[config.mk]
export PLATFORM = ihp-sg13g2
export DESIGN_NAME = clct_cclut_latch
export DESIGN_NICKNAME = d
export VERILOG_FILES = /design/src/rtl/clct_cclut_latch.sv
export SDC_FILE = /design/constraint.sdc
export NUM_CORES = 1
export LEC_CHECK = 0
export CORE_ASPECT_RATIO = 0.75
export CORE_MARGIN = 18
export CORE_UTILIZATION = 45
export DETAILED_ROUTE_END_ITERATION = 8
export DONT_BUFFER_PORTS = 1
export PLACE_DENSITY = 0.61
export SYNTH_ARGS = -nofsm -noshare
export SYNTH_HDL_FRONTEND = slang
export SYNTH_SLANG_ARGS = --single-unit
[constraint.sdc]
create_clock -name clock_i -period 3 [get_ports clock_i]
set_input_delay 0.45 -clock clock_i [delete_from_list [all_inputs] [get_ports clock_i]]
set_output_delay 0.45 -clock clock_i [all_outputs]
set_load 0.02 [all_outputs]
[src/rtl/clct_cclut_latch.sv]
// clct_cclut_latch
// Samples the best pattern/key/comparator code from the per-CFEB ccLUT sorter
// every clock, qualifies it against hit and pattern-ID thresholds, applies a
// programmable trigger dead time and buffers accepted CLCTs in a small
// first-word-fall-through FIFO that the readout logic drains via valid/read.
//
// Ports
//   clock_i       system clock
//   reset_i       asynchronous active-high reset
//   best_pat_i    best pattern: [6:4] layer hits, [3:0] pattern ID
//   best_key_i    best key 1/2-strip within this CFEB
//   best_carry_i  best comparator code
//   cfeb_id_i     static CFEB index, prepended to the key
//   hit_thresh_i  minimum layer hit count
//   pid_thresh_i  minimum pattern ID
//   dead_time_i   trigger dead time in clocks, 0 = none
//   clct_rd_i     pop the head entry (ignored while empty)
//   clct_vld_o    FIFO not empty
//   clct_word_o   head entry {cfeb_id,key,pat,carry}, 0 when empty
//   fifo_full_o   FIFO holds FIFO_DEPTH entries
//   trig_cnt_o    accepted-trigger count, saturating
//   ovf_cnt_o     dropped-trigger count, saturating
module clct_cclut_latch #(
    parameter int MXPATB     = 7,
    parameter int MXKEYB     = 5,
    parameter int MXPATC     = 11,
    parameter int MXCFEBB    = 3,
    parameter int FIFO_DEPTH = 4,
    parameter int MXWORD     = MXCFEBB + MXKEYB + MXPATB + MXPATC
) (
    input  logic                clock_i,
    input  logic                reset_i,
    input  logic [MXPATB-1:0]   best_pat_i,
    input  logic [MXKEYB-1:0]   best_key_i,
    input  logic [MXPATC-1:0]   best_carry_i,
    input  logic [MXCFEBB-1:0]  cfeb_id_i,
    input  logic [2:0]          hit_thresh_i,
    input  logic [3:0]          pid_thresh_i,
    input  logic [3:0]          dead_time_i,
    input  logic                clct_rd_i,
    output logic                clct_vld_o,
    output logic [MXWORD-1:0]   clct_word_o,
    output logic                fifo_full_o,
    output logic [15:0]         trig_cnt_o,
    output logic [7:0]          ovf_cnt_o
);

    localparam int PTRB = $clog2(FIFO_DEPTH);
    localparam int CNTB = PTRB + 1;

    typedef enum logic {
        IDLE = 1'b0,
        DEAD = 1'b1
    } state_t;

    state_t             state_q, state_d;
    logic [3:0]         dead_cnt_q, dead_cnt_d;

    logic [MXWORD-1:0]  mem_q [FIFO_DEPTH];
    logic [PTRB-1:0]    rd_ptr_q, wr_ptr_q;
    logic [CNTB-1:0]    occ_q;
    logic [15:0]        trig_cnt_q;
    logic [7:0]         ovf_cnt_q;

    logic               qualify;
    logic               trigger;
    logic               fifo_empty;
    logic               fifo_full;
    logic               pop;
    logic               push;
    logic               drop;
    logic [MXWORD-1:0]  new_word;

    // A pattern with zero layer hits is never a trigger, even with both
    // thresholds at zero.
    assign qualify = (best_pat_i[6:4] != 3'd0)
                   & (best_pat_i[6:4] >= hit_thresh_i)
                   & (best_pat_i[3:0] >= pid_thresh_i);

    assign fifo_empty = (occ_q == '0);
    assign fifo_full  = (occ_q == CNTB'(FIFO_DEPTH));
    assign pop        = clct_rd_i & ~fifo_empty;

    // A full FIFO can still accept a trigger when the head leaves at the same
    // edge; only a full FIFO with no pop drops the entry.
    assign push = trigger & (~fifo_full | pop);
    assign drop = trigger & fifo_full & ~pop;

    assign new_word = {cfeb_id_i, best_key_i, best_pat_i, best_carry_i};

    // Dead-time state register.
    always_ff @(posedge clock_i or posedge reset_i) begin
        if (reset_i) begin
            state_q    <= IDLE;
            dead_cnt_q <= 4'd0;
        end else begin
            state_q    <= state_d;
            dead_cnt_q <= dead_cnt_d;
        end
    end

    // Next-state logic. The dead count is latched once at the trigger, so
    // later dead_time changes do not stretch or shorten a running window.
    // Leaving DEAD on the clock the count reads 1 blocks exactly dead_time
    // edges after the trigger.
    always_comb begin
        state_d    = state_q;
        dead_cnt_d = dead_cnt_q;
        trigger    = 1'b0;
        case (state_q)
            IDLE: begin
                if (qualify) begin
                    trigger    = 1'b1;
                    dead_cnt_d = dead_time_i;
                    if (dead_time_i != 4'd0) begin
                        state_d = DEAD;
                    end
                end
            end
            DEAD: begin
                dead_cnt_d = dead_cnt_q - 4'd1;
                if (dead_cnt_q == 4'd1) begin
                    state_d = IDLE;
                end
            end
            default: begin
                state_d    = IDLE;
                dead_cnt_d = 4'd0;
            end
        endcase
    end

    // FIFO storage and pointers; pointers wrap naturally because the depth
    // is a power of two.
    always_ff @(posedge clock_i or posedge reset_i) begin
        if (reset_i) begin
            for (int i = 0; i < FIFO_DEPTH; i++) begin
                mem_q[i] <= '0;
            end
            rd_ptr_q <= '0;
            wr_ptr_q <= '0;
            occ_q    <= '0;
        end else begin
            if (push) begin
                mem_q[wr_ptr_q] <= new_word;
                wr_ptr_q        <= wr_ptr_q + 1'b1;
            end
            if (pop) begin
                rd_ptr_q <= rd_ptr_q + 1'b1;
            end
            if (push && !pop) begin
                occ_q <= occ_q + CNTB'(1);
            end else if (pop && !push) begin
                occ_q <= occ_q - CNTB'(1);
            end
        end
    end

    // Saturating accepted/dropped trigger counters.
    always_ff @(posedge clock_i or posedge reset_i) begin
        if (reset_i) begin
            trig_cnt_q <= 16'd0;
            ovf_cnt_q  <= 8'd0;
        end else begin
            if (push && (trig_cnt_q != 16'hFFFF)) begin
                trig_cnt_q <= trig_cnt_q + 16'd1;
            end
            if (drop && (ovf_cnt_q != 8'hFF)) begin
                ovf_cnt_q <= ovf_cnt_q + 8'd1;
            end
        end
    end

    assign clct_vld_o  = ~fifo_empty;
    assign clct_word_o = fifo_empty ? '0 : mem_q[rd_ptr_q];
    assign fifo_full_o = fifo_full;
    assign trig_cnt_o  = trig_cnt_q;
    assign ovf_cnt_o   = ovf_cnt_q;

endmodule
Yosys cells after proc, flatten, opt, wreduce, memory -nomap -nowiden --
Index checks and enable logic that the tools add are counted.
Storage, ports and cells: output and inout bits 52, bits in registers 140, word-level logic and storage cells 69, bits of input ports 40
Cells by class: add/sub/neg operators 7, muxes and demuxes 17, order comparisons 5, reduce and logical (&&, ||, !) cells 11, bitwise operators 13, eq/ne operators 5
Operator list (count):
- $bwmux 104 | 1
- $mux 26 | 4
- $bmux 26 s2 | 1
- $demux 26 s2 | 1
- $add 16x1->16 const B | 1
- $ne 16x16->1 const B | 1
- $add 8x1->8 const B | 1
- $ne 8x8->1 const B | 1
- $pmux 4 s2 | 1
- $and 1x1->1 | 6
- $ge 3x3->1 const B | 2
- $mux 3 | 2
- $not 2->3 | 2
- $logic_and 1x1->1 | 5
- $mux 1 | 5
- $add 2x1->2 const B | 2
- $eq 4x1->1 const B | 1
- $ge 4x4->1 | 1
- $mux 4 | 1
- $not 1->1 | 4
- $reduce_bool 4->1 | 1
- $sub 4x1->4 const B | 1
- $add 3x1->3 const B | 1
- $eq 3x3->1 const B | 1
- 10 further kinds | 11

Depth between registers and ports, before layout --
depth in word-level cells 10, gate-level depth with buffers 11, gate-level depth less buffers 6

Least setup slack after synthesis --
No wires, ideal clock.
path kind input -> register, start input port best_pat_i[4], end register mem_q[15] in the netlist's numbering, library setup time 122 ps, stages on the path 10, buffers on the path 4, data arrival time 1523 ps, required time 2878 ps, slack 1355 ps, cell sequence buf_4 nor3_1 or4_1 a21o_1 buf_4 nor3_2 and3_1 buf_8 buf_16 mux2_1
Between the ends: longest elaborated chain between the ends 6, elaborated cells on any way between the ends 8, classes of those cells order compare: 1; mux: 3; bitwise: 3; reduce/logical: 1
Ends and longest elaborated chain:
- start, declared | line 33 | input logic [MXPATB-1:0] best_pat_i,
- $ge 3x3->1 or $reduce_bool 3->1 (tied branches) | line 77, 76
- $and 1x1->1 | line 77 | & (best_pat_i[6:4] >= hit_thresh_i)
- $and 1x1->1 | line 78 | & (best_pat_i[3:0] >= pid_thresh_i);
- $mux 1 | line 112 | if (qualify) begin
- $mux 1 | line 110 | case (state_q)
- $and 1x1->1 | line 86 | assign push = trigger & (~fifo_full | pop);
- end signal, assigned by index | line 145 | mem_q[wr_ptr_q] <= new_word;
- end, declared | line 59 | logic [MXWORD-1:0] mem_q [FIFO_DEPTH];
Parallel ways exist; a longest one is shown, timed or not. A chain may end at the register's enable or synchronous reset.

Worst setup path in the final report --
start register rd_ptr_q[0], end output port clct_word_o[19]
Between the ends: longest elaborated chain between the ends 5
Ends and longest elaborated chain:
- start, declared | line 60 | logic [PTRB-1:0] rd_ptr_q, wr_ptr_q;
- start signal, assigned | line 149 | rd_ptr_q <= rd_ptr_q + 1'b1;
- $not 2->3 (not written as such) | line 175 | assign clct_word_o = fifo_empty ? '0 : mem_q[rd_ptr_q];
- $bmux 26 s2 | line 175
- $mux 26 (not written as such) (2 in series) | line 175
- $mux 26 | line 175
- end, declared | line 42 | output logic [MXWORD-1:0] clct_word_o,
No other way between the ends. The select of a mux whose other input is x is not followed.

==> results.txt <==
top cells by area, synth: dfrbpq_1, mux2_1, mux4_1
Synth top cells by count: dfrbpq_1, mux2_1, nor2b_1, mux4_1, inv_1
TritonCTS clock tree: done
drt drc: 0
Area Overhead vs Synth: 10.8%
Synth Register Bits: 140
flop2flop setup slack: 0.93 ns
crit-path max FO: 8
fmax: 475 MHz
distinct cell type count after synthesis: 33
drt pass-1 iters: 4
Worst Path Arrival: 1.66 ns
Syn. warnings: 1
Die Area: 40600 µm²
WP buf/inv: 2
Starting Density: 0.462
Detail Placement HPWL: 15.7 mm
critical path type: reg -> out
DIE HEIGHT: 179 µm
Metal2 usage: 0.165
final setup vio count: 0
Area after DPL: 12000 µm²
Clock Path Buffers: 3
RD Place Congestion: 0.508
die width: 227 µm
initial antenna violation count: 0
CTS Hold Buffers Added: 0
FF-to-FF path depth: 7
grt Metal3 use: 0.131
nets: 605
average wire per standard cell: 37.5 µm
Antenna Violating Nets Remaining: 0
vias: 4027
worst path required time: 2.55 ns
Period Utilization, post-route: 0.702
min cycle time layout: 2.11 ns
IO Port Bufs: 0
total I/O pin count: 92
pins over their fanout limit: 1
Finished Layout Cells: 575
Pwr per Cell Area: 560 nW/µm²
overall power: 7.62 mW
Setup TNS: 0 ns
Main synth FF type: dfrbpq_1
R2R Path End: mem_q[99]
cell row count: 37
diodes inserted: 0
Clock Skews: 0.0110 ns
critical path's top delay family: buffers and inverters
design area: 13600 µm²
crit path capture: clct_word_o[19]
clock transition at the registers of the reported paths: 0.03 ns
worst slew pin tran: 0.446 ns
first-pass GRT wire length: 33.4 mm
max incr delay on CP: 0.31 ns
post-CTS setup buffers: 0
Hold Crit Class: in -> reg
most common cell in the synthesized netlist: dfrbpq_1
clock sinks: 140
CP most frequent cell: buf_1
core area: 26600 µm²
Routed WL: 21.5 mm
Starting DRT DRC Count: 130
Rel. slew slack: 0.822
Num CTS Buffers: 49
critical path depth in cells: 4
drt via density: 7.00
placed instance count: 514
maximum vdd drop: 4.52 mV
largest area contributor in the netlist: dfrbpq_1
part of the Yosys area used for sequential elements: 0.559
leakage power: 916 nW
CP cell instances: buf_1, buf_1, mux4_1, nor2b_1
Well-Tap Cells: 0
Skew-Pair Late Insertion Delay: 0.37 ns
root buf cell: buf_8
Max Slew Vio Count: 0
Most Used Layer, Global Route: Metal2
largest net degree at the start of global routing: 17
crit path from: rd_ptr_q[0]
Hold Vio Cnt, Final: 0
Critical Path End Type: output port
Cell Area, Synth: 12300 µm²
vias in the first global route: 4533
CTS resizes: 0
Cells after Synth: 500
share of cells above drive strength 1: 0.0974
RSZ-0062 raised after global routing: false
Critical R2R Launch: occ_q[1]
slowest stage cell, crit path: buf_1
# H-tree levels: 5
failing checks: fanout limit
grt total ovfl: 0
total of max-cap violations: 0
outcome: finished, violations left
Mapped Nets: 540
grt Metal4 use: 0
Startpoint Class: register
Syn Area/Cell: 24.5 µm²
post-synth top area share: 0.559
Total GRT Usage: 0.0729
[cell usage in the layout (no fill, tap or decap), types with 11 or more instances in the layout]
cell type / Yosys / routed
buf_1: 12 / 48
buf_16: 4 / 16
buf_8: 9 / 33
dfrbpq_1: 140 / 140
inv_1: 18 / 29
mux2_1: 107 / 107
mux4_1: 26 / 26
nand2_1: 14 / 14
nand4_1: 12 / 12
nor2_1: 11 / 11
nor2b_1: 31 / 31
nor3_1: 15 / 15
o21ai_1: 13 / 13
xnor2_1: 16 / 16
[metal layers]
layer   up-vias  routed length [µm]
Metal4        0                 113
Metal3       23               10600
Metal5        -                   0
Metal1     2069                   -
Metal2     1935               10800
[power by group]
part	internal (mW)	total (mW)	switching (mW)
registers	3.54	3.86	0.315
logic	0.956	1.49	0.535
clock network	1.59	2.27	0.679
[how the worst min path moves through the flow]
stage                         start       endpoint  slack, ns  depth (start not counted)
CTS                 best_carry_i[0]      mem_q[52]       0.18                          1
detailed placement        mem_q[40]      mem_q[40]       0.31                          1
global placement      dead_cnt_q[3]  dead_cnt_q[3]       0.29                          2
global route          best_pat_i[1]      mem_q[12]       0.16                          1
floorplan             dead_cnt_q[3]  dead_cnt_q[3]       0.28                          2
finish                best_pat_i[1]      mem_q[12]       0.21                          1
[stage by stage]
step	utilization	hold WS, ns	setup WS, ns
3_3_place_gp	0.453	0.292	0.686
4_1_cts	0.512	0.179	0.833
5_1_grt	0.512	0.161	0.727
3_5_place_dp	0.453	0.309	0.601
6_report	0.512	0.207	0.894
2_1_floorplan	-	0.280	1.12
[registers in the layout, summed over array words and instances, names as in the netlist]
name,flops
state_q,1
dead_cnt_q,4
mem_q,104
wr_ptr_q,2
rd_ptr_q,2
ovf_cnt_o,8
occ_q,3
trig_cnt_o,16
[area by class of cell]
class | count | area [µm²]
clock buffer | 49 | 1500
clock inverter | 12 | 65.3
fill | 1379 | 13000
inverter | 18 | 99.8
multi-input combinational | 307 | 4720
sequential | 140 | 6860
timing repair buffer | 49 | 357
[kinds of logic after synthesis]
kind of cell	count (synthesis)	synth area share
buf+inv	53	0.0568
compound gates	23	0.0191
mux	133	0.239
xor+xnor	24	0.0284
simple gates	127	0.0980
flops	140	0.559
Note: power is estimated with default switching activity, not from simulation.
